[config.mk]
export PLATFORM = asap7
export DESIGN_NAME = pll_lmmi_ctrl_flat
export DESIGN_NICKNAME = d
export VERILOG_FILES = /design/src/rtl/pll_ctrl_pkg.sv /design/src/rtl/pll_lmmi_ctrl_if.sv /design/src/rtl/pll_lmmi_ctrl_sync2.sv /design/src/rtl/pll_lmmi_ctrl.sv /design/src/flat_wrapper.sv
export SDC_FILE = /design/constraint.sdc
export NUM_CORES = 1
export LEC_CHECK = 0
export BUFFER_PORTS_ARGS = -buffer_cell BUFx2_ASAP7_75t_R
export CELL_PAD_IN_SITES_DETAIL_PLACEMENT = 0
export CELL_PAD_IN_SITES_GLOBAL_PLACEMENT = 2
export CORE_UTILIZATION = 34
export CORNER = TC
export DETAILED_ROUTE_END_ITERATION = 10
export PLACE_DENSITY = 0.94
export SLEW_MARGIN = 10
export SYNTH_ARGS = -nofsm -noshare
export SYNTH_HDL_FRONTEND = slang
export SYNTH_SLANG_ARGS = --single-unit
[constraint.sdc]
# times in ps, capacitances in fF
create_clock -name clk_i -period 279 [get_ports clk_i]
set_clock_uncertainty 15 [all_clocks]
set_input_delay 13.95 -clock clk_i [delete_from_list [all_inputs] [get_ports clk_i]]
set_output_delay 13.95 -clock clk_i [all_outputs]
set_load 0.5 [all_outputs]
[src/rtl/pll_ctrl_pkg.sv]
// Shared types and widths for the PLL LMMI control slice.
package pll_ctrl_pkg;

  localparam int LMMI_OFFSET_W = 7;
  localparam int LMMI_DATA_W   = 8;

  typedef enum logic [2:0] {
    ST_IDLE     = 3'd0,
    ST_ACCESS   = 3'd1,
    ST_RDWAIT   = 3'd2,
    ST_RESP     = 3'd3,
    ST_PLLRST   = 3'd4,
    ST_LOCKWAIT = 3'd5
  } pll_lmmi_state_e;

  function automatic int unsigned max3(input int unsigned a,
                                       input int unsigned b,
                                       input int unsigned c);
    int unsigned m;
    m = (a > b) ? a : b;
    return (m > c) ? m : c;
  endfunction

endpackage

[src/rtl/pll_lmmi_ctrl_if.sv]
// Register request/response bus plus the LMMI port of the PLL.
// slave = controller view, master = system/PLL side.
interface pll_lmmi_ctrl_if;

  logic                                   req_valid_i;
  logic                                   req_ready_o;
  logic                                   req_write_i;
  logic [pll_ctrl_pkg::LMMI_OFFSET_W-1:0] req_addr_i;
  logic [pll_ctrl_pkg::LMMI_DATA_W-1:0]   req_wdata_i;
  logic                                   rsp_valid_o;
  logic [pll_ctrl_pkg::LMMI_DATA_W-1:0]   rsp_rdata_o;
  logic                                   rsp_err_o;

  logic                                   lmmi_request_o;
  logic                                   lmmi_wrrd_n_o;
  logic [pll_ctrl_pkg::LMMI_OFFSET_W-1:0] lmmi_offset_o;
  logic [pll_ctrl_pkg::LMMI_DATA_W-1:0]   lmmi_wdata_o;
  logic [pll_ctrl_pkg::LMMI_DATA_W-1:0]   lmmi_rdata_i;
  logic                                   lmmi_rdatavalid_i;
  logic                                   lmmi_ready_i;

  modport slave (
    input  req_valid_i, req_write_i, req_addr_i, req_wdata_i,
           lmmi_rdata_i, lmmi_rdatavalid_i, lmmi_ready_i,
    output req_ready_o, rsp_valid_o, rsp_rdata_o, rsp_err_o,
           lmmi_request_o, lmmi_wrrd_n_o, lmmi_offset_o, lmmi_wdata_o
  );

  modport master (
    output req_valid_i, req_write_i, req_addr_i, req_wdata_i,
           lmmi_rdata_i, lmmi_rdatavalid_i, lmmi_ready_i,
    input  req_ready_o, rsp_valid_o, rsp_rdata_o, rsp_err_o,
           lmmi_request_o, lmmi_wrrd_n_o, lmmi_offset_o, lmmi_wdata_o
  );

endinterface

[src/rtl/pll_lmmi_ctrl_sync2.sv]
// Generic two-flop synchronizer, asynchronously cleared to 0.
module sync2 (
  input  logic clk_i,
  input  logic rst_i,
  input  logic d_i,
  output logic q_o
);

  logic meta_q;
  logic sync_q;

  // NOTE: flops use non-blocking <= so every stage samples the pre-edge value.
  always_ff @(posedge clk_i or posedge rst_i) begin
    if (rst_i) begin
      meta_q <= 1'b0;
      sync_q <= 1'b0;
    end else begin
      meta_q <= d_i;
      sync_q <= meta_q;
    end
  end

  assign q_o = sync_q;

endmodule

[src/rtl/pll_lmmi_ctrl.sv]
// Register-request to LMMI bridge with PLL reset/relock sequencing and lock qualification.
// Define PLL_LMMI_CTRL_TIMEOUT_EN to enable the access and lock timeouts.
module pll_lmmi_ctrl
  import pll_ctrl_pkg::*;
#(
  parameter int unsigned RST_CYCLES   = 16,
  parameter int unsigned TIMEOUT      = 1023,
  parameter int unsigned LOCK_TIMEOUT = 65535
) (
  input  logic                  clk_i,
  input  logic                  rst_i,
  pll_lmmi_ctrl_if.slave        bus,
  input  logic                  relock_i,
  output logic                  busy_o,
  output logic                  locked_o,
  output logic                  lock_err_o,
  input  logic                  pll_lock_i,
  output logic                  pll_reset_o
);

  if (RST_CYCLES == 0 || TIMEOUT == 0 || LOCK_TIMEOUT == 0) begin : g_bad_cfg
    $error("pll_lmmi_ctrl: RST_CYCLES, TIMEOUT and LOCK_TIMEOUT must all be >= 1");
  end

`ifdef PLL_LMMI_CTRL_TIMEOUT_EN
  localparam int unsigned CNT_MAX = max3(TIMEOUT, RST_CYCLES, LOCK_TIMEOUT);
`else
  localparam int unsigned CNT_MAX = RST_CYCLES;
`endif
  localparam int CNT_W = $clog2(CNT_MAX + 1);

  typedef logic [CNT_W-1:0] cnt_t;

  localparam cnt_t CNT_SAT = '1;
  localparam cnt_t RST_LIM = cnt_t'(RST_CYCLES);
`ifdef PLL_LMMI_CTRL_TIMEOUT_EN
  // The counter holds "cycles since accept"; firing at TIMEOUT-1 lands the
  // error response exactly TIMEOUT cycles after the accept.
  localparam cnt_t TO_LIM   = cnt_t'(TIMEOUT - 1);
  localparam cnt_t LOCK_LIM = cnt_t'(LOCK_TIMEOUT);
`endif

  pll_lmmi_state_e            state_q, state_d;
  cnt_t                       cnt_q, cnt_d, cnt_inc;
  logic                       write_q, write_d;
  logic [LMMI_OFFSET_W-1:0]   addr_q, addr_d;
  logic [LMMI_DATA_W-1:0]     wdata_q, wdata_d;
  logic [LMMI_DATA_W-1:0]     rsp_rdata_q, rsp_rdata_d;
  logic                       rsp_err_q, rsp_err_d;
  logic                       lock_err_q, lock_err_d;
  logic                       live_q;
  logic                       lock_sync;
  logic                       req_ready;
  logic                       accept;
  logic                       access_to;

  sync2 u_lock_sync (
    .clk_i (clk_i),
    .rst_i (rst_i),
    .d_i   (pll_lock_i),
    .q_o   (lock_sync)
  );

  // live_q keeps req_ready_o low while reset is applied and for one cycle after.
  assign req_ready = live_q & (state_q == ST_IDLE) & ~relock_i;
  assign accept    = req_ready & bus.req_valid_i;
  assign cnt_inc   = (cnt_q == CNT_SAT) ? cnt_q : cnt_q + cnt_t'(1);

`ifdef PLL_LMMI_CTRL_TIMEOUT_EN
  assign access_to = (cnt_q >= TO_LIM);
`else
  assign access_to = 1'b0;
`endif

  // NOTE: every always_comb output gets a default first, so no path can infer a latch.
  always_comb begin
    state_d     = state_q;
    cnt_d       = cnt_inc;
    write_d     = write_q;
    addr_d      = addr_q;
    wdata_d     = wdata_q;
    rsp_rdata_d = rsp_rdata_q;
    rsp_err_d   = rsp_err_q;
    lock_err_d  = lock_err_q;

    unique case (state_q)
      ST_IDLE: begin
        cnt_d = cnt_t'(1);
        if (live_q && relock_i) begin
          state_d    = ST_PLLRST;
          lock_err_d = 1'b0;
        end else if (accept) begin
          state_d = ST_ACCESS;
          write_d = bus.req_write_i;
          addr_d  = bus.req_addr_i;
          wdata_d = bus.req_wdata_i;
        end
      end

      ST_ACCESS: begin
        if (bus.lmmi_ready_i) begin
          if (write_q) begin
            state_d     = ST_RESP;
            rsp_rdata_d = '0;
            rsp_err_d   = 1'b0;
          end else if (bus.lmmi_rdatavalid_i) begin
            state_d     = ST_RESP;
            rsp_rdata_d = bus.lmmi_rdata_i;
            rsp_err_d   = 1'b0;
          end else begin
            state_d = ST_RDWAIT;
          end
        end else if (access_to) begin
          state_d     = ST_RESP;
          rsp_rdata_d = '0;
          rsp_err_d   = 1'b1;
        end
      end

      ST_RDWAIT: begin
        if (bus.lmmi_rdatavalid_i) begin
          state_d     = ST_RESP;
          rsp_rdata_d = bus.lmmi_rdata_i;
          rsp_err_d   = 1'b0;
        end else if (access_to) begin
          state_d     = ST_RESP;
          rsp_rdata_d = '0;
          rsp_err_d   = 1'b1;
        end
      end

      ST_RESP: state_d = ST_IDLE;

      ST_PLLRST: begin
        if (cnt_q >= RST_LIM) begin
          state_d = ST_LOCKWAIT;
          cnt_d   = cnt_t'(1);
        end
      end

      ST_LOCKWAIT: begin
        if (lock_sync) begin
          state_d = ST_IDLE;
        end
`ifdef PLL_LMMI_CTRL_TIMEOUT_EN
        else if (cnt_q >= LOCK_LIM) begin
          state_d    = ST_IDLE;
          lock_err_d = 1'b1;
        end
`endif
      end

      default: state_d = ST_IDLE;
    endcase
  end

  always_ff @(posedge clk_i or posedge rst_i) begin
    if (rst_i) begin
      state_q     <= ST_IDLE;
      cnt_q       <= '0;
      write_q     <= 1'b0;
      addr_q      <= '0;
      wdata_q     <= '0;
      rsp_rdata_q <= '0;
      rsp_err_q   <= 1'b0;
      lock_err_q  <= 1'b0;
      live_q      <= 1'b0;
    end else begin
      state_q     <= state_d;
      cnt_q       <= cnt_d;
      write_q     <= write_d;
      addr_q      <= addr_d;
      wdata_q     <= wdata_d;
      rsp_rdata_q <= rsp_rdata_d;
      rsp_err_q   <= rsp_err_d;
      lock_err_q  <= lock_err_d;
      live_q      <= 1'b1;
    end
  end

  assign bus.req_ready_o    = req_ready;
  assign bus.rsp_valid_o    = (state_q == ST_RESP);
  assign bus.rsp_rdata_o    = rsp_rdata_q;
  assign bus.rsp_err_o      = rsp_err_q;
  assign bus.lmmi_request_o = (state_q == ST_ACCESS);
  assign bus.lmmi_wrrd_n_o  = write_q;
  assign bus.lmmi_offset_o  = addr_q;
  assign bus.lmmi_wdata_o   = wdata_q;

  assign busy_o      = (state_q != ST_IDLE);
  assign pll_reset_o = (state_q == ST_PLLRST);
  assign locked_o    = lock_sync & (state_q != ST_PLLRST) & (state_q != ST_LOCKWAIT);
  assign lock_err_o  = lock_err_q;

endmodule
[src/flat_wrapper.sv]
// flat-port wrapper written by rule: the top's interface ports become plain ports
module pll_lmmi_ctrl_flat import pll_ctrl_pkg::*;
#(
  parameter int unsigned RST_CYCLES   = 16,
  parameter int unsigned TIMEOUT      = 1023,
  parameter int unsigned LOCK_TIMEOUT = 65535
)
  (clk_i, rst_i, relock_i, busy_o, locked_o, lock_err_o, pll_lock_i, pll_reset_o, bus_req_valid_i, bus_req_write_i, bus_req_addr_i, bus_req_wdata_i, bus_lmmi_rdata_i, bus_lmmi_rdatavalid_i, bus_lmmi_ready_i, bus_req_ready_o, bus_rsp_valid_o, bus_rsp_rdata_o, bus_rsp_err_o, bus_lmmi_request_o, bus_lmmi_wrrd_n_o, bus_lmmi_offset_o, bus_lmmi_wdata_o);
  pll_lmmi_ctrl_if bus_i ();
  input  logic clk_i;
  input  logic rst_i;
  input  logic relock_i;
  output logic busy_o;
  output logic locked_o;
  output logic lock_err_o;
  input  logic pll_lock_i;
  output logic pll_reset_o;
  input wire logic [$bits(bus_i.req_valid_i)-1:0] bus_req_valid_i;
  input wire logic [$bits(bus_i.req_write_i)-1:0] bus_req_write_i;
  input wire logic [$bits(bus_i.req_addr_i)-1:0] bus_req_addr_i;
  input wire logic [$bits(bus_i.req_wdata_i)-1:0] bus_req_wdata_i;
  input wire logic [$bits(bus_i.lmmi_rdata_i)-1:0] bus_lmmi_rdata_i;
  input wire logic [$bits(bus_i.lmmi_rdatavalid_i)-1:0] bus_lmmi_rdatavalid_i;
  input wire logic [$bits(bus_i.lmmi_ready_i)-1:0] bus_lmmi_ready_i;
  output wire logic [$bits(bus_i.req_ready_o)-1:0] bus_req_ready_o;
  output wire logic [$bits(bus_i.rsp_valid_o)-1:0] bus_rsp_valid_o;
  output wire logic [$bits(bus_i.rsp_rdata_o)-1:0] bus_rsp_rdata_o;
  output wire logic [$bits(bus_i.rsp_err_o)-1:0] bus_rsp_err_o;
  output wire logic [$bits(bus_i.lmmi_request_o)-1:0] bus_lmmi_request_o;
  output wire logic [$bits(bus_i.lmmi_wrrd_n_o)-1:0] bus_lmmi_wrrd_n_o;
  output wire logic [$bits(bus_i.lmmi_offset_o)-1:0] bus_lmmi_offset_o;
  output wire logic [$bits(bus_i.lmmi_wdata_o)-1:0] bus_lmmi_wdata_o;
  assign bus_i.req_valid_i = bus_req_valid_i;
  assign bus_i.req_write_i = bus_req_write_i;
  assign bus_i.req_addr_i = bus_req_addr_i;
  assign bus_i.req_wdata_i = bus_req_wdata_i;
  assign bus_i.lmmi_rdata_i = bus_lmmi_rdata_i;
  assign bus_i.lmmi_rdatavalid_i = bus_lmmi_rdatavalid_i;
  assign bus_i.lmmi_ready_i = bus_lmmi_ready_i;
  assign bus_req_ready_o = bus_i.req_ready_o;
  assign bus_rsp_valid_o = bus_i.rsp_valid_o;
  assign bus_rsp_rdata_o = bus_i.rsp_rdata_o;
  assign bus_rsp_err_o = bus_i.rsp_err_o;
  assign bus_lmmi_request_o = bus_i.lmmi_request_o;
  assign bus_lmmi_wrrd_n_o = bus_i.lmmi_wrrd_n_o;
  assign bus_lmmi_offset_o = bus_i.lmmi_offset_o;
  assign bus_lmmi_wdata_o = bus_i.lmmi_wdata_o;
  pll_lmmi_ctrl #(.RST_CYCLES(RST_CYCLES), .TIMEOUT(TIMEOUT), .LOCK_TIMEOUT(LOCK_TIMEOUT)) u_core (.clk_i(clk_i), .rst_i(rst_i), .bus(bus_i), .relock_i(relock_i), .busy_o(busy_o), .locked_o(locked_o), .lock_err_o(lock_err_o), .pll_lock_i(pll_lock_i), .pll_reset_o(pll_reset_o));
endmodule
[asap7_excerpts/config.mk]
# Excerpt of asap7/config.mk
# A value set with ?= is a default, which the design's own settings replace.
export DONT_USE_CELLS          = *x1p*_ASAP7* *xp*_ASAP7*
export DONT_USE_CELLS          += SDF* ICG*
export IO_PLACER_H             ?= M4
export IO_PLACER_V             ?= M5
export PLACE_DENSITY ?= 0.60
export MIN_ROUTING_LAYER       ?= M2
export MIN_CLK_ROUTING_LAYER   ?= M4
export MAX_ROUTING_LAYER       ?= M7
[asap7_excerpts/tech.lef]
# Excerpt of asap7/lef/asap7_tech_1x_201209.lef
LAYER M2
  TYPE ROUTING ;
  DIRECTION HORIZONTAL ;
  WIDTH 0.018 ;
  PITCH 0.045 0.036 ;
END M2
LAYER M3
  TYPE ROUTING ;
  DIRECTION VERTICAL ;
  PITCH 0.036 ;
  WIDTH 0.018 ;
END M3
LAYER M4
  TYPE ROUTING ;
  DIRECTION HORIZONTAL ;
  PITCH 0.048 ;
  WIDTH 0.024 ;
END M4
LAYER M5
  TYPE ROUTING ;
  DIRECTION VERTICAL ;
  PITCH 0.048 ;
  WIDTH 0.024 ;
END M5
LAYER M6
  TYPE ROUTING ;
  DIRECTION HORIZONTAL ;
  PITCH 0.064 ;
  WIDTH 0.032 ;
END M6
LAYER M7
  TYPE ROUTING ;
  DIRECTION VERTICAL ;
  PITCH 0.064 ;
  WIDTH 0.032 ;
  TYPE ROUTING ;
  DIRECTION VERTICAL ;
END M7
# Excerpt of asap7/lef/asap7sc7p5t_28_R_1x_220121a.lef
SITE asap7sc7p5t
  CLASS CORE ;
  SIZE 0.054 BY 0.270 ;
END asap7sc7p5t
[asap7_excerpts/setRC.tcl]
# Excerpt of asap7/setRC.tcl
# kohm/um and fF/um, for estimates until the routed wires are extracted.
set_layer_rc -layer M2 -resistance 4.62311E-02 -capacitance 1.84542E-01
set_layer_rc -layer M3 -resistance 3.63251E-02 -capacitance 1.53955E-01
set_layer_rc -layer M4 -resistance 2.03083E-02 -capacitance 1.89434E-01
set_layer_rc -layer M5 -resistance 1.93005E-02 -capacitance 1.71593E-01
set_layer_rc -layer M6 -resistance 1.18619E-02 -capacitance 1.76146E-01
set_layer_rc -layer M7 -resistance 1.25311E-02 -capacitance 1.47030E-01
set_wire_rc -signal -resistance 3.23151E-02 -capacitance 1.73323E-01
set_wire_rc -clock -resistance 5.13971E-02 -capacitance 1.44549E-01
[asap7_excerpts/cells.lib]
/* Excerpt of the cell library that the flow read, with its values unchanged. It holds, for a
   selection of cell families, the type with the most instances after synthesis of run 1. Some cells
   of the worst setup path after layout of run 1 are included. Some of that path's arcs have their
   delay table, with only the index points near the path's slews and loads. Where several tables fit
   an arc's edges, the slowest sets its delay; tables that set no delay on this path are left out.
   All files have the units and conditions of the first. Other cells, attributes and tables are
   omitted. */
/* asap7/lib/NLDM/asap7sc7p5t_AO_RVT_TT_nldm_211120.lib.gz */
library (asap7sc7p5t_AO_RVT_TT_nldm_211120) {
  delay_model : table_lookup;
  capacitive_load_unit (1,ff);
  leakage_power_unit : "1pW";
  time_unit : "1ps";
  voltage_unit : "1V";
  nom_temperature : 25;
  nom_voltage : 0.7;
  operating_conditions (PVT_0P7V_25C) {
    process : 1;
    temperature : 25;
    voltage : 0.7;
  }
  cell (AO221x1_ASAP7_75t_R) {
    area : 0.1458;
    leakage_power () {
      value : 116.07;
    }
    pin (Y) {
      direction : output;
      function : "(A1 * A2) + (B1 * B2) + (C)";
    }
    pin (A1) {
      direction : input;
      capacitance : 0.47191;
    }
    pin (A2) {
      direction : input;
      capacitance : 0.437606;
    }
    pin (B1) {
      direction : input;
      capacitance : 0.517836;
    }
    pin (B2) {
      direction : input;
      capacitance : 0.484954;
    }
    pin (C) {
      direction : input;
      capacitance : 0.481658;
    }
  }
}
/* asap7/lib/NLDM/asap7sc7p5t_INVBUF_RVT_TT_nldm_220122.lib.gz */
library (asap7sc7p5t_INVBUF_RVT_TT_nldm_211120) {
  lu_table_template (delay_template_7x7_x1) {
    variable_1 : input_net_transition;
    variable_2 : total_output_net_capacitance;
  }
  cell (BUFx12f_ASAP7_75t_R) {
    area : 0.26244;
    pin (Y) {
      direction : output;
      function : "A";
      timing () {
        related_pin : "A";
        timing_sense : positive_unate;
        timing_type : combinational;
        cell_fall (delay_template_7x7_x1) {
          index_1 ("10, 20, 40");
          index_2 ("11.52, 23.04");
          values ( \
            "20.4883, 24.4453", \
            "23.9807, 27.9103", \
            "30.0249, 34.0631" \
          );
        }
      }
    }
    pin (A) {
      direction : input;
      capacitance : 2.34288;
    }
  }
  cell (BUFx6f_ASAP7_75t_R) {
    area : 0.1458;
    pin (Y) {
      direction : output;
      function : "A";
      timing () {
        related_pin : "A";
        timing_sense : positive_unate;
        timing_type : combinational;
        cell_rise (delay_template_7x7_x1) {
          index_1 ("20, 40, 80, 160");
          index_2 ("2.88, 5.76, 11.52");
          values ( \
            "19.7255, 22.1322, 26.3731", \
            "24.7103, 27.1907, 31.4782", \
            "31.5073, 34.1041, 38.4662", \
            "40.4254, 43.3018, 47.886" \
          );
        }
      }
    }
    pin (A) {
      direction : input;
      capacitance : 1.20287;
    }
  }
  cell (INVx1_ASAP7_75t_R) {
    area : 0.04374;
    leakage_power () {
      value : 51.1588;
    }
    pin (Y) {
      direction : output;
      function : "!A";
    }
    pin (A) {
      direction : input;
      capacitance : 0.619928;
    }
  }
}
/* asap7/lib/NLDM/asap7sc7p5t_OA_RVT_TT_nldm_211120.lib.gz */
library (asap7sc7p5t_OA_RVT_TT_nldm_211120) {
  lu_table_template (delay_template_7x7_x1) {
    variable_1 : input_net_transition;
    variable_2 : total_output_net_capacitance;
  }
  cell (OA21x2_ASAP7_75t_R) {
    area : 0.10206;
    leakage_power () {
      value : 177.822;
    }
    pin (Y) {
      direction : output;
      function : "(A1 * B) + (A2 * B)";
      timing () {
        related_pin : "B";
        timing_sense : positive_unate;
        timing_type : combinational;
        when : "(A1 * !A2)";
        cell_rise (delay_template_7x7_x1) {
          index_1 ("10, 20");
          index_2 ("1.44, 2.88");
          values ( \
            "22.9436, 26.6196", \
            "25.2324, 28.9025" \
          );
        }
      }
    }
    pin (A1) {
      direction : input;
      capacitance : 0.554684;
    }
    pin (A2) {
      direction : input;
      capacitance : 0.584891;
    }
    pin (B) {
      direction : input;
      capacitance : 0.572654;
    }
  }
}
/* asap7/lib/NLDM/asap7sc7p5t_SEQ_RVT_TT_nldm_220123.lib */
library (asap7sc7p5t_SEQ_RVT_TT_nldm_220123) {
  lu_table_template (delay_template_7x7) {
    variable_1 : input_net_transition;
    variable_2 : total_output_net_capacitance;
  }
  cell (DFFASRHQNx1_ASAP7_75t_R) {
    area : 0.37908;
    leakage_power () {
      value : 288.555;
    }
    pin (QN) {
      direction : output;
      function : "IQN";
      timing () {
        related_pin : "CLK";
        timing_sense : non_unate;
        timing_type : rising_edge;
        cell_rise (delay_template_7x7) {
          index_1 ("20, 40");
          index_2 ("1.44, 2.88, 5.76");
          values ( \
            "61.5683, 70.0939, 84.197", \
            "67.1315, 75.668, 89.7751" \
          );
        }
      }
    }
    pin (CLK) {
      direction : input;
      capacitance : 0.462899;
    }
    pin (D) {
      direction : input;
      capacitance : 0.561679;
    }
    pin (RESETN) {
      direction : input;
      capacitance : 0.73979;
    }
    pin (SETN) {
      direction : input;
      capacitance : 1.07945;
    }
    ff (IQN,IQNN) {
      clear : "!SETN";
      clocked_on : "CLK";
      next_state : "!D";
      preset : "!RESETN";
    }
  }
}
/* asap7/lib/NLDM/asap7sc7p5t_SIMPLE_RVT_TT_nldm_211120.lib.gz */
library (asap7sc7p5t_SIMPLE_RVT_TT_nldm_211120) {
  lu_table_template (delay_template_7x7_x1) {
    variable_1 : input_net_transition;
    variable_2 : total_output_net_capacitance;
  }
  cell (NAND2x1_ASAP7_75t_R) {
    area : 0.08748;
    leakage_power () {
      value : 91.2355;
    }
    pin (Y) {
      direction : output;
      function : "(!A) + (!B)";
      timing () {
        related_pin : "B";
        timing_sense : negative_unate;
        timing_type : combinational;
        cell_rise (delay_template_7x7_x1) {
          index_1 ("20, 40, 80");
          index_2 ("0.72, 1.44, 2.88");
          values ( \
            "13.3084, 16.7799, 22.6515", \
            "17.7759, 22.5123, 29.8862", \
            "24.1527, 30.6965, 40.686" \
          );
        }
      }
    }
    pin (A) {
      direction : input;
      capacitance : 0.990183;
    }
    pin (B) {
      direction : input;
      capacitance : 0.990331;
    }
  }
  cell (NAND3x2_ASAP7_75t_R) {
    area : 0.2916;
    pin (Y) {
      direction : output;
      function : "(!A) + (!B) + (!C)";
      timing () {
        related_pin : "C";
        timing_sense : negative_unate;
        timing_type : combinational;
        cell_fall (delay_template_7x7_x1) {
          index_1 ("10, 20, 40");
          index_2 ("2.88, 5.76");
          values ( \
            "12.5213, 16.6132", \
            "14.4088, 18.6478", \
            "17.0253, 21.6897" \
          );
        }
      }
    }
    pin (A) {
      direction : input;
      capacitance : 2.64384;
    }
    pin (B) {
      direction : input;
      capacitance : 2.58437;
    }
    pin (C) {
      direction : input;
      capacitance : 2.38467;
    }
  }
  cell (OR4x2_ASAP7_75t_R) {
    area : 0.11664;
    pin (Y) {
      direction : output;
      function : "(A) + (B) + (C) + (D)";
      timing () {
        related_pin : "B";
        timing_sense : positive_unate;
        timing_type : combinational;
        cell_fall (delay_template_7x7_x1) {
          index_1 ("20, 40");
          index_2 ("2.88, 5.76");
          values ( \
            "51.0314, 58.4394", \
            "55.7372, 63.1759" \
          );
        }
      }
    }
    pin (A) {
      direction : input;
      capacitance : 0.594252;
    }
    pin (B) {
      direction : input;
      capacitance : 0.551577;
    }
    pin (C) {
      direction : input;
      capacitance : 0.548324;
    }
    pin (D) {
      direction : input;
      capacitance : 0.565738;
    }
  }
}
### Use of the excerpt's cells after synthesis of run 1

Cells by type
* DFFASRHQNx1: count 36, area of all instances 13.647 um^2
* INVx1: count 35, area of all instances 1.531 um^2
* OA21x2: count 21, area of all instances 2.143 um^2
* NAND2x1: count 21, area of all instances 1.837 um^2
* AO221x1: count 7, area of all instances 1.021 um^2
* BUFx6f: count 3, area of all instances 0.437 um^2
* NAND3x2: count 1, area of all instances 0.292 um^2
* OR4x2: count 1, area of all instances 0.117 um^2
* other types (20): count 55, area of all instances 5.584 um^2
* all cells: count 180, area of all instances 26.608 um^2

### Worst setup path after layout of run 1, arc by arc

Loads are pin plus wire capacitance. Wire resistance can move a delay away from a plain table lookup.

* kind: register to register
* clock arrival at the launching flip-flop: 50.1 ps

Arc by arc
* DFFASRHQNx1: pins CLK to QN, transitions rise to rise, input wire delay 0.0 ps, input transition 30.7 ps, output load 3.99 fF, cell delay 78.2 ps, output arrival 128.4 ps
* BUFx6f: pins A to Y, transitions rise to rise, input wire delay 0.5 ps, input transition 50.2 ps, output load 3.21 fF, cell delay 26.7 ps, output arrival 155.6 ps
* NAND3x2: pins C to Y, transitions rise to fall, input wire delay 0.3 ps, input transition 10.5 ps, output load 3.35 fF, cell delay 13.1 ps, output arrival 168.9 ps
* OR4x2: pins B to Y, transitions fall to fall, input wire delay 0.5 ps, input transition 24.8 ps, output load 3.57 fF, cell delay 53.8 ps, output arrival 223.3 ps
* BUFx12f: pins A to Y, transitions fall to fall, input wire delay 0.3 ps, input transition 25.6 ps, output load 18.71 fF, cell delay 25.6 ps, output arrival 249.1 ps
* NAND2x1: pins B to Y, transitions fall to rise, input wire delay 6.3 ps, input transition 27.3 ps, output load 0.65 fF, cell delay 14.6 ps, output arrival 270.0 ps
* OA21x2: pins B to Y, transitions rise to rise, input wire delay 0.0 ps, input transition 18.2 ps, output load 1.00 fF, cell delay 23.7 ps, output arrival 293.7 ps

* arrival time: 293.9 ps
* required time: 299.0 ps
* setup slack: 5.2 ps

==> out/results.ini, run 1 <==
[route]
dr.pass1.iters = 4
drt-m2-wl_um = 224
ant_nets = 0
vias_per_cell = 5.48
wl_per_cell_um = 1.39
drt_iter0_drc = 25
via_count = 2363
drcViolationCount = 0
route.m3.wl_um = 290
wl_m4_um = 58
postRouteWirelength_um = 600

[clock_tree]
cts_tree = built
numCtsBuffers = 5
clk_root_buffer_cell = BUFx2
clockBufferDepth = 2
clock_latency_ps = 52
htreeDepth = 2
clkTransAtPathRegs_ps = 32
cts.sinks = 36

[power_and_ir_drop]
power_uw = 730
ir_drop_v = 0.00446
p_leak_uw = 0.0297
power_density_nw_per_um2 = 17700

[global_routing]
grt_busiest_layer = M2
grtUsageTotal = 0.0617
grt_max_degree = 37
use_m3 = 0.124
m2_usage = 0.127
grt_pass1_wl_um = 979
grt_overflow_total = 0
gr-usage-m4 = 0.0291
grt_pass1_vias = 2258

[timing]
finalSetupViolCount = 0
grt_setup_unrepaired = false
period_minus_slack_ps = 274
hold_viol_final = 0
worstMarginPinSlew_ps = 108
min_period_over_period = 0.981
finalWorstSetupSlack_ps = 5.16
setup_tns_ps = 0
timing.max_slew.rel_slack = 0.664
maxSlewViolCount = 0
fmax_ghz = 3.65

[floorplanning]
die-area_um2 = 118
core-area_um2 = 76.0
rows = 32
die_w_um = 10.8
pin_count = 63
die_h_um = 10.8
initial_core_util = 0.350

[min_path]
holdPathEnd = u_core.state_q[2]
whs_path_depth = 5
min_from = relock_i
hp-class = primary input to register

[synthesis]
yosysUniqueCellTypes = 28
yosys.area_share.adder = 0
syn_inst = 180
synth-compound-area-share = 0.232
yosys.area_share.simple = 0.150
synthesis.area_um2 = 26.6
syn_avg_cell_area_um2 = 0.148
ys_top_cells_by_area = DFFASRHQNx1 51%, OA21x2 8.1%, NAND2x1 6.9%, INVx1 5.8%, OA211x2 4.4%
synth_warnings = 1
ys_ff_latch = 36
synth_comb_area_leader = compound AO/OA/AOI/OAI gates
ys_seq_area_frac = 0.513
synth_top_area_cell = DFFASRHQNx1
synthXorXnorAreaFrac = 0.00603
synth_top_area_share = 0.513

[flow_run]
maxCapViolations = 0

[finish]
fin_area_um2 = 41.3
drive_above_1_share = 0.545
fin_util = 0.544
diodes = 0
layout.nets = 398
n_fill_cell = 421
syn2layout_area_growth_pct = 55.3

[placed_design]
portBuffers = 61
pre_cts_ws_ps = 13.1
place_hpwl_um = 391
place_area_um2 = 34.3
routabilityCongestion = 0.524

[worst_setup_path]
start_kind = register
r2r_setup_slack_ps = 5
rr_endpoint = u_core.bus.lmmi_wdata_o[4]
worst_ep_arrival_time_ps = 294
reg2regPathDepth = 6
worstSetupPathType = register to register
path_max_fanout = 16
end_kind = register
worst_ep_required_time_ps = 299
r2r-start = u_core.state_q[1]

[outcome]
status = finished clean

## sequential cells by signal (all words and copies together) (netlist names)
name,flops
u_core.bus.lmmi_wdata_o,8
u_core.bus.rsp_rdata_o,8
u_core.bus.lmmi_offset_o,7
u_core.cnt_q,5
u_core.state_q,3
u_core.bus.lmmi_wrrd_n_o,1
u_core.bus.rsp_err_o,1
u_core.live_q,1
u_core.u_lock_sync.meta_q,1
u_core.u_lock_sync.q_o,1
## power breakdown
part / switching [uW] / total, uW / internal (uW)
logic: 159 / 371 / 213
registers: 48.1 / 274 / 226
clock network: 48.4 / 85.2 / 36.8
total: 255 / 730 / 475
## synthesized netlist by cell type, drive strengths merged
master / count
DFFASRHQN: 36
INV: 36
NAND2: 21
OA21: 21
OA211: 10
BUF: 8
AO221: 7
AO21: 6
OAI21: 5
AND2: 4
AND3: 4
AOI21: 4
OR4: 4
NOR2: 3
OR3: 3
AND4: 2
AO32: 1
NAND3: 1
OA33: 1
TIEHI: 1
TIELO: 1
XOR2: 1
## routing by layer
layer	up-vias	part of all wire
M1	931	-
M2	1262	0.37
M3	139	0.48
M4	31	0.097
M5	0	0.043
M6	0	0
M7	-	0
## cell usage in the layout, fill, tap and decap left out
master,n
BUFx2,149
AND4x2,1
NAND3x2,1
DFFASRHQNx1,36
AND3x1,4
NAND2x1,21
AND4x1,1
BUFx6f,3
OR4x1,3
OAI21x1,5
AO221x1,7
OR3x1,3
INVx1,35
AND2x2,4
AO21x1,6
OA33x2,1
AOI21x1,4
XOR2x2,1
OA21x2,21
OA211x2,10
BUFx12f,1
AO32x1,1
TIELOx1,1
BUFx10,1
BUFx4,1
BUFx3,4
NOR2x1,3
OR4x2,1
INVx4,1
TIEHIx1,37
## how the worst max path moves through the flow
stage,from,to,slack (ps),cells after the start
2_1_floorplan,u_core.state_q[1],u_core.cnt_q[0],22,5
3_3_place_gp,u_core.state_q[1],u_core.bus.rsp_rdata_o[5],16,4
3_5_place_dp,u_core.state_q[0],u_core.bus.rsp_rdata_o[3],13,6
4_1_cts,u_core.state_q[1],u_core.bus.lmmi_wdata_o[6],3,6
5_1_grt,u_core.state_q[1],u_core.bus.lmmi_wdata_o[4],1,6
6_report,u_core.state_q[1],u_core.bus.lmmi_wdata_o[4],5,6
## cell families after synthesis
| kind of cell | count (synthesis) |
|---|---|
| AO/OA/AOI/OAI | 55 |
| buffers and inverters | 44 |
| AND/OR/NAND/NOR | 42 |
| flip-flops | 36 |
| other | 2 |
| XOR/XNOR | 1 |
## timing repair
action	CTS	global route
pin swaps	0	1
hold endpoints to repair	62	1
hold buffers	81	1
setup endpoints to repair	1	16
setup buffers	1	0
gates resized for setup	0	3
cloned	0	1
## stage by stage
step	hold slack, ps	std cells
detailed placement	4.48	340
global route	6.34	431
finish	7.00	431
global placement	4.46	340
CTS	0.493	429
floorplan	-11.4	216
## layout make-up
type                            count  area [um^2]  area share
Sequential cell                    36         13.6       0.330
Timing Repair Buffer              152         11.6       0.280
Multi-Input combinational cell     98         10.3       0.250
Tap cell                           64         1.87      0.0451
Tie cell                           38         1.66      0.0402
Inverter                           36         1.62      0.0392
Clock buffer                        7        0.642      0.0155
## worst max-delay path, stage by stage, from the launching register on
cell and delay, ps:
DFFASRHQNx1 78, BUFx6f 27, NAND3x2 13, OR4x2 54, BUFx12f 26, NAND2x1 15
OA21x2 24
No activity file was read; power rests on OpenSTA's default activity.
==> inputs of run 2 (changes only) <==
--- a/config.mk
+++ b/config.mk
@@ -8,10 +8,10 @@
 export BUFFER_PORTS_ARGS = -buffer_cell BUFx2_ASAP7_75t_R
 export CELL_PAD_IN_SITES_DETAIL_PLACEMENT = 0
 export CELL_PAD_IN_SITES_GLOBAL_PLACEMENT = 2
-export CORE_UTILIZATION = 34
+export CORE_UTILIZATION = 36
 export CORNER = TC
 export DETAILED_ROUTE_END_ITERATION = 10
-export PLACE_DENSITY = 0.94
+export PLACE_DENSITY = 0.95
 export SLEW_MARGIN = 10
 export SYNTH_ARGS = -nofsm -noshare
 export SYNTH_HDL_FRONTEND = slang
==> constraint.sdc (replaced) <==
# times in ps, capacitances in fF
create_clock -name clk_i -period 320 [get_ports clk_i]
set_clock_uncertainty 15 [all_clocks]
set_input_delay 16 -clock clk_i [delete_from_list [all_inputs] [get_ports clk_i]]
set_output_delay 16 -clock clk_i [all_outputs]
set_load 0.5 [all_outputs]
==> run 2 against run 1 <==
Via count decreased by 4.0%; hold slack worse by 2.3 ps; critical path type unchanged; global-route usage rose by 0.27 points; non-clock buffer count down 4; clock power is 7.6% lower; routed wire length is 6.7% lower; first-iteration DRC count grew 100%.
==> out/results.ini, run 2 (synthesis gave the netlist of run 1 again) <==
[route]
route.m3.wl_um = 268  ; -7.6%
wl_per_cell_um = 1.31  ; -5.6%
routed.top_layer = M5
vias_per_cell = 5.33  ; -2.9%
dr.pass1.iters = 4  ; unchanged
drt_iter0_drc = 51  ; +100%
postRouteWirelength_um = 560  ; -6.7%
via_count = 2269  ; -4.0%
drcViolationCount = 0  ; unchanged
drt-m2-wl_um = 203  ; -9.4%
ant_nets = 0  ; unchanged
wl_m4_um = 65  ; +12%

[min_path]
min_from = bus_lmmi_rdatavalid_i
hp-class = primary input to register

[worst_setup_path]
r2r-start = u_core.state_q[0]
end_kind = register
worst_ep_arrival_time_ps = 325  ; +31 ps
worst_ep_required_time_ps = 343  ; +43 ps
crit_path_start = u_core.state_q[0]
start_kind = register
path_max_fanout = 9  ; -7
worstSetupPathType = register to register

[placed_design]
routabilityCongestion = 0.533  ; +1.7%
place_hpwl_um = 392  ; +0.23%
portBuffers = 61  ; unchanged
dpl.cell_count = 337  ; -0.88%

[power_and_ir_drop]
ir_drop_v = 0.00365  ; -18%
p_leak_uw = 0.0290  ; -2.2%
p_comb_frac = 0.528  ; +0.019
power_frac_seq = 0.354  ; -0.021
clock_power_share = 0.118  ; about the same
p_sw_uw = 234  ; -8.4%
p_int_uw = 434  ; -8.6%
switching_share = 0.350  ; +0.000649
power_density_nw_per_um2 = 16400  ; -7.3%

[clock_tree]
postCtsHoldBufs = 81  ; unchanged
numCtsBuffers = 5  ; unchanged
postCtsSetupBuffers = 0  ; -1
cts.sinks = 36  ; unchanged
clock_latency_ps = 53  ; +2 ps
clockBufferDepth = 2  ; unchanged
htreeDepth = 2  ; unchanged
clkTransAtPathRegs_ps = 35  ; +3 ps
post_cts_resized = 0  ; unchanged
cts_tree = built
clk_root_buffer_cell = BUFx2

[floorplanning]
die_h_um = 10.6  ; -2.3%
die_w_um = 10.6  ; -2.3%
initial_core_util = 0.373  ; +0.0227
core-area_um2 = 71.4  ; -6.1%
die-area_um2 = 112  ; -4.5%
pin_count = 63  ; unchanged
rows = 31  ; -3.1%

[timing]
timing.max_slew.rel_slack = 0.649  ; -0.0150
maxSlewViolCount = 0  ; unchanged
min_period_over_period = 0.945  ; -0.0367
hold_viol_final = 0  ; unchanged
period_minus_slack_ps = 302  ; +28.5 ps
setup_tns_ps = 0  ; unchanged
hold_slack_ps = 4.73  ; -2.27 ps
fmax_ghz = 3.31  ; -9.4%
finalSetupViolCount = 0  ; unchanged
grt_setup_unrepaired = false
worstMarginPinSlew_ps = 112  ; +4.79 ps

[outcome]
status = finished clean

[finish]
fin_cells = 426  ; -1.2%
diodes = 0  ; unchanged
n_fill_cell = 369  ; -12%
layout_commonest_cell = BUFx2
drive_above_1_share = 0.541  ; -0.00375
syn2layout_area_growth_pct = 53.3
layout.nets = 394  ; -1.0%
final_cell_mix = 147 x BUFx2, 37 x TIEHIx1, 36 x DFFASRHQNx1

[global_routing]
grt_max_degree = 37  ; unchanged
grt_overflow_total = 0  ; unchanged
grt_pass1_wl_um = 941  ; -3.9%
grt_pass1_vias = 2227  ; -1.4%
grtUsageTotal = 0.0645  ; +0.00274

[flow_run]
maxCapViolations = 0  ; unchanged

run 2: worst paths after layout:
check	endpoint	slack, ps	depth (start not counted)
min in group asynchronous	u_core.u_lock_sync.meta_q	11	5
worst max-delay path	u_core.bus.rsp_rdata_o[7]	18	6
max in group asynchronous	u_core.bus.rsp_rdata_o[5]	242	5
worst min-delay path	u_core.cnt_q[2]	5	4
worst min register to register	u_core.u_lock_sync.q_o	31	1
worst max register to register	u_core.bus.rsp_rdata_o[7]	18	6
run 2: per-stage QoR:
step | setup WS (ps) | utilization | total power, uW | area, um^2
floorplan | 62.6 | - | 459 | 28.2
global placement | 45.9 | 0.478 | 530 | 34.1
detailed placement | 40.4 | 0.478 | 532 | 34.1
CTS | 19.9 | 0.571 | 669 | 40.8
global route | 11.0 | 0.571 | 697 | 40.8
finish | 17.7 | 0.571 | 668 | 40.8
run 2: power groups by stage:
stage	combinational (uW)	sequential [uW]	clock (uW)
floorplan	223	236	0
global placement	289	240	0
detailed placement	291	241	0
CTS	351	237	80.4
global route	372	240	84.1
finish	352	237	78.7
run 2: layout make-up:
class                   count  area [um^2]  share of cell area
inverters                  36         1.62              0.0397
clock inverters             2        0.160             0.00393
multi-input cells          98         10.3               0.253
well taps                  62         1.81              0.0443
repair buffers            148         11.0               0.270
tie cells                  38         1.66              0.0408
flip-flops and latches     36         13.6               0.335
clock buffers               6        0.569              0.0139
run 2: worst max-delay path, stage by stage, from the launching register on:
cell and delay [ps]:
DFFASRHQNx1 78, BUFx3 38, INVx4 14, AND4x2 48, OA211x2 43, AO221x1 31, BUFx2 19
run 2: per-layer routing:
metal,track usage,up-vias
M1,-,924
M2,0.136,1184
M3,0.126,128
M4,0.0337,33
M5,0.0208,0
M6,0,0
M7,0,-
==> inputs of run 3 (changes only) <==
--- a/config.mk
+++ b/config.mk
@@ -8,6 +8,7 @@
 export BUFFER_PORTS_ARGS = -buffer_cell BUFx2_ASAP7_75t_R
 export CELL_PAD_IN_SITES_DETAIL_PLACEMENT = 0
 export CELL_PAD_IN_SITES_GLOBAL_PLACEMENT = 2
+export CORE_MARGIN = 1
 export CORE_UTILIZATION = 36
 export CORNER = TC
 export DETAILED_ROUTE_END_ITERATION = 10
@@ -15,4 +16,6 @@
 export SLEW_MARGIN = 10
 export SYNTH_ARGS = -nofsm -noshare
 export SYNTH_HDL_FRONTEND = slang
+export SYNTH_HIERARCHICAL = 1
+export SYNTH_MINIMUM_KEEP_SIZE = 0
 export SYNTH_SLANG_ARGS = --single-unit
==> run 3 against run 2 <==
Flip-flop and latch count is the same; cell area fell by 2.5%; hold slack gained 2.4 ps; clock power is 7.8% lower; first-iteration DRC count fell by 41%; setup slack improved by 0.37 ps; non-clock buffer count increased by 1; fmax up 0.12%; critical endpoint is now u_core/bus.lmmi_wdata_o[2]; largest cell class unchanged.
==> out/results.ini, run 3 <==
[clock_tree]
clockBufferDepth = 2  ; unchanged
cts.sinks = 36  ; unchanged
clkTransAtPathRegs_ps = 30  ; -5 ps
post_cts_resized = 0  ; unchanged
numCtsBuffers = 5  ; unchanged
clk_root_buffer_cell = BUFx2
cts_tree = built
clock_latency_ps = 51  ; -3 ps
htreeDepth = 2  ; unchanged

[finish]
fin_cells = 420  ; -1.4%
final_cell_mix = 151 x BUFx2, 37 x TIEHIx1, 36 x DFFASRHQNx1
layout_commonest_cell = BUFx2
layout.nets = 391  ; -0.76%
fin_area_um2 = 39.8  ; -2.5%
syn2layout_area_growth_pct = 55.3
drive_above_1_share = 0.550  ; +0.00879
diodes = 0  ; unchanged

[route]
vias_per_cell = 5.12  ; -3.9%
postRouteWirelength_um = 519  ; -7.3%
drcViolationCount = 0  ; unchanged
drt_iter0_drc = 30  ; -41%
wl_per_cell_um = 1.24  ; -6.0%
via_count = 2149  ; -5.3%
ant_nets = 0  ; unchanged
dr.pass1.iters = 3  ; -1

[timing]
grt_setup_unrepaired = false
period_minus_slack_ps = 302  ; -0.370 ps
min_period_over_period = 0.944  ; -0.00116
finalSetupViolCount = 0  ; unchanged
setup_tns_ps = 0  ; unchanged
maxSlewViolCount = 0  ; unchanged
timing.max_slew.rel_slack = 0.578  ; -0.0715
fmax_ghz = 3.31  ; +0.12%
hold_viol_final = 0  ; unchanged
worstMarginPinSlew_ps = 135  ; +22.9 ps

[synthesis]
ys_seq_area_frac = 0.533  ; +0.0202
syn_inst = 176  ; -2.2%
postSynth.asyncResetShare = 1.00  ; unchanged
ys_ff_latch = 36  ; unchanged
synth_top_area_cell = DFFASRHQNx1
synth.most_common_cell = DFFASRHQNx1
netlist_top_cells_count = 36 x DFFASRHQNx1, 34 x INVx1, 24 x OA21x2
synth_warnings = 34  ; +33
syn_avg_cell_area_um2 = 0.145  ; -1.6%
synthesis.area_um2 = 25.6  ; -3.8%
ys_top_cells_by_area = DFFASRHQNx1 53%, OA21x2 9.6%, NAND2x1 6.8%, INVx1 5.8%, AO22x1 3.6%
yosysUniqueCellTypes = 27  ; -3.6%
synth_top_area_share = 0.533  ; +0.0202
synthFlopType = DFFASRHQNx1

[min_path]
hp-class = primary input to register

[floorplanning]
core-area_um2 = 67.8  ; -5.1%
die-area_um2 = 109  ; -3.1%
initial_core_util = 0.378  ; +0.00503
die_h_um = 10.4  ; -1.5%
die_w_um = 10.4  ; -1.5%
pin_count = 63  ; unchanged
rows = 30  ; -3.2%

[flow_run]
maxCapViolations = 0  ; unchanged

[power_and_ir_drop]
power_density_nw_per_um2 = 16500  ; +0.99%
power_uw = 658  ; -1.5%
p_leak_uw = 0.0280  ; -3.5%
ir_drop_v = 0.00396  ; +8.5%

[global_routing]
grtUsageTotal = 0.0636  ; -0.000859
grt_max_degree = 33  ; -11%
grt_pass1_wl_um = 908  ; -3.5%
grt_overflow_total = 0  ; unchanged
use_m3 = 0.124  ; -0.00201
grt_busiest_layer = M2
gr-usage-m4 = 0.0344  ; +0.000624
grt_pass1_vias = 2158  ; -3.1%
m2_usage = 0.131  ; -0.00453

[placed_design]
place_hpwl_um = 377  ; -3.8%
routabilityCongestion = 0.511  ; -4.2%
portBuffers = 61  ; unchanged
place_area_um2 = 33.0  ; -3.4%
dpl.cell_count = 329  ; -2.4%

[outcome]
status = finished clean

[worst_setup_path]
end_kind = register
worst_ep_required_time_ps = 340  ; -2 ps
path_max_fanout = 32  ; +23
worst_ep_arrival_time_ps = 322  ; -3 ps
worstSetupPathType = register to register
start_kind = register

run 3: final timing paths:
kind / startpoint / end / slack [ps] / cells past startpoint
worst max-delay path: u_core/state_q[0] / u_core/bus.lmmi_wdata_o[2] / 18 / 7
worst min-delay path: relock_i / u_core/state_q[2] / 7 / 4
worst max register to register: u_core/state_q[0] / u_core/bus.lmmi_wdata_o[2] / 18 / 7
worst min register to register: u_core/u_lock_sync/meta_q / u_core/u_lock_sync/q_o / 36 / 1
max in group asynchronous: rst_i / u_core/bus.lmmi_wdata_o[2] / 165 / 6
min in group asynchronous: rst_i / u_core/u_lock_sync/meta_q / 10 / 6
run 3: routing by layer:
| layer | up-vias | wire length, um |
|---|---|---|
| M4 | 31 | 58 |
| M7 | - | 0 |
| M6 | 0 | 0 |
| M2 | 1115 | 195 |
| M5 | 0 | 24 |
| M3 | 118 | 241 |
| M1 | 885 | - |
run 3: critical path: stages (launching register included):
cell and delay [ps]:
DFFASRHQNx1 84, AND2x4 30, NAND2x2 11, OR4x2 47, BUFx6f 32, NAND2x1 19
OA21x2 23, BUFx2 17
run 3: cell families (layout without fill, tap and decap cells):
logic type             Yosys count  in the layout  share of synthesized area
XOR/XNOR                         1              1                    0.00626
other                            3             38                    0.00513
AND/OR/NAND/NOR                 44             44                      0.158
AO/OA/AOI/OAI                   48             48                      0.202
flip-flops                      36             36                      0.533
buffers and inverters           44            193                     0.0957
run 3: timing repair:
action	CTS	global route
hold endpoints to repair	45	0
setup buffers	0	0
hold buffers	84	0
run 3: power breakdown:
part           internal [uW]  switching [uW]  leakage [uW]
logic                    211             135        0.0210
registers                196            42.4       0.00631
clock network           32.0            40.5      0.000716
total                    440             218        0.0280
run 3: stage by stage:
step                      hold WS, ps  setup WS, ps   util
after floorplan                 -17.2          53.4      -
final                            7.12          18.1  0.586
after global placement           4.09          46.1  0.487
after CTS                        4.91          19.9  0.586
after global routing             4.72          10.5  0.586
after detailed placement         4.01          42.0  0.487
run 3: cell type report:
cell class	instances	area, um^2
Clock buffer	7	0.642
Inverter	37	1.71
Sequential cell	36	13.6
Tie cell	38	1.66
Timing Repair Buffer	149	11.0
Multi-Input combinational cell	93	9.37
Tap cell	60	1.75
Fill cell	386	28.0
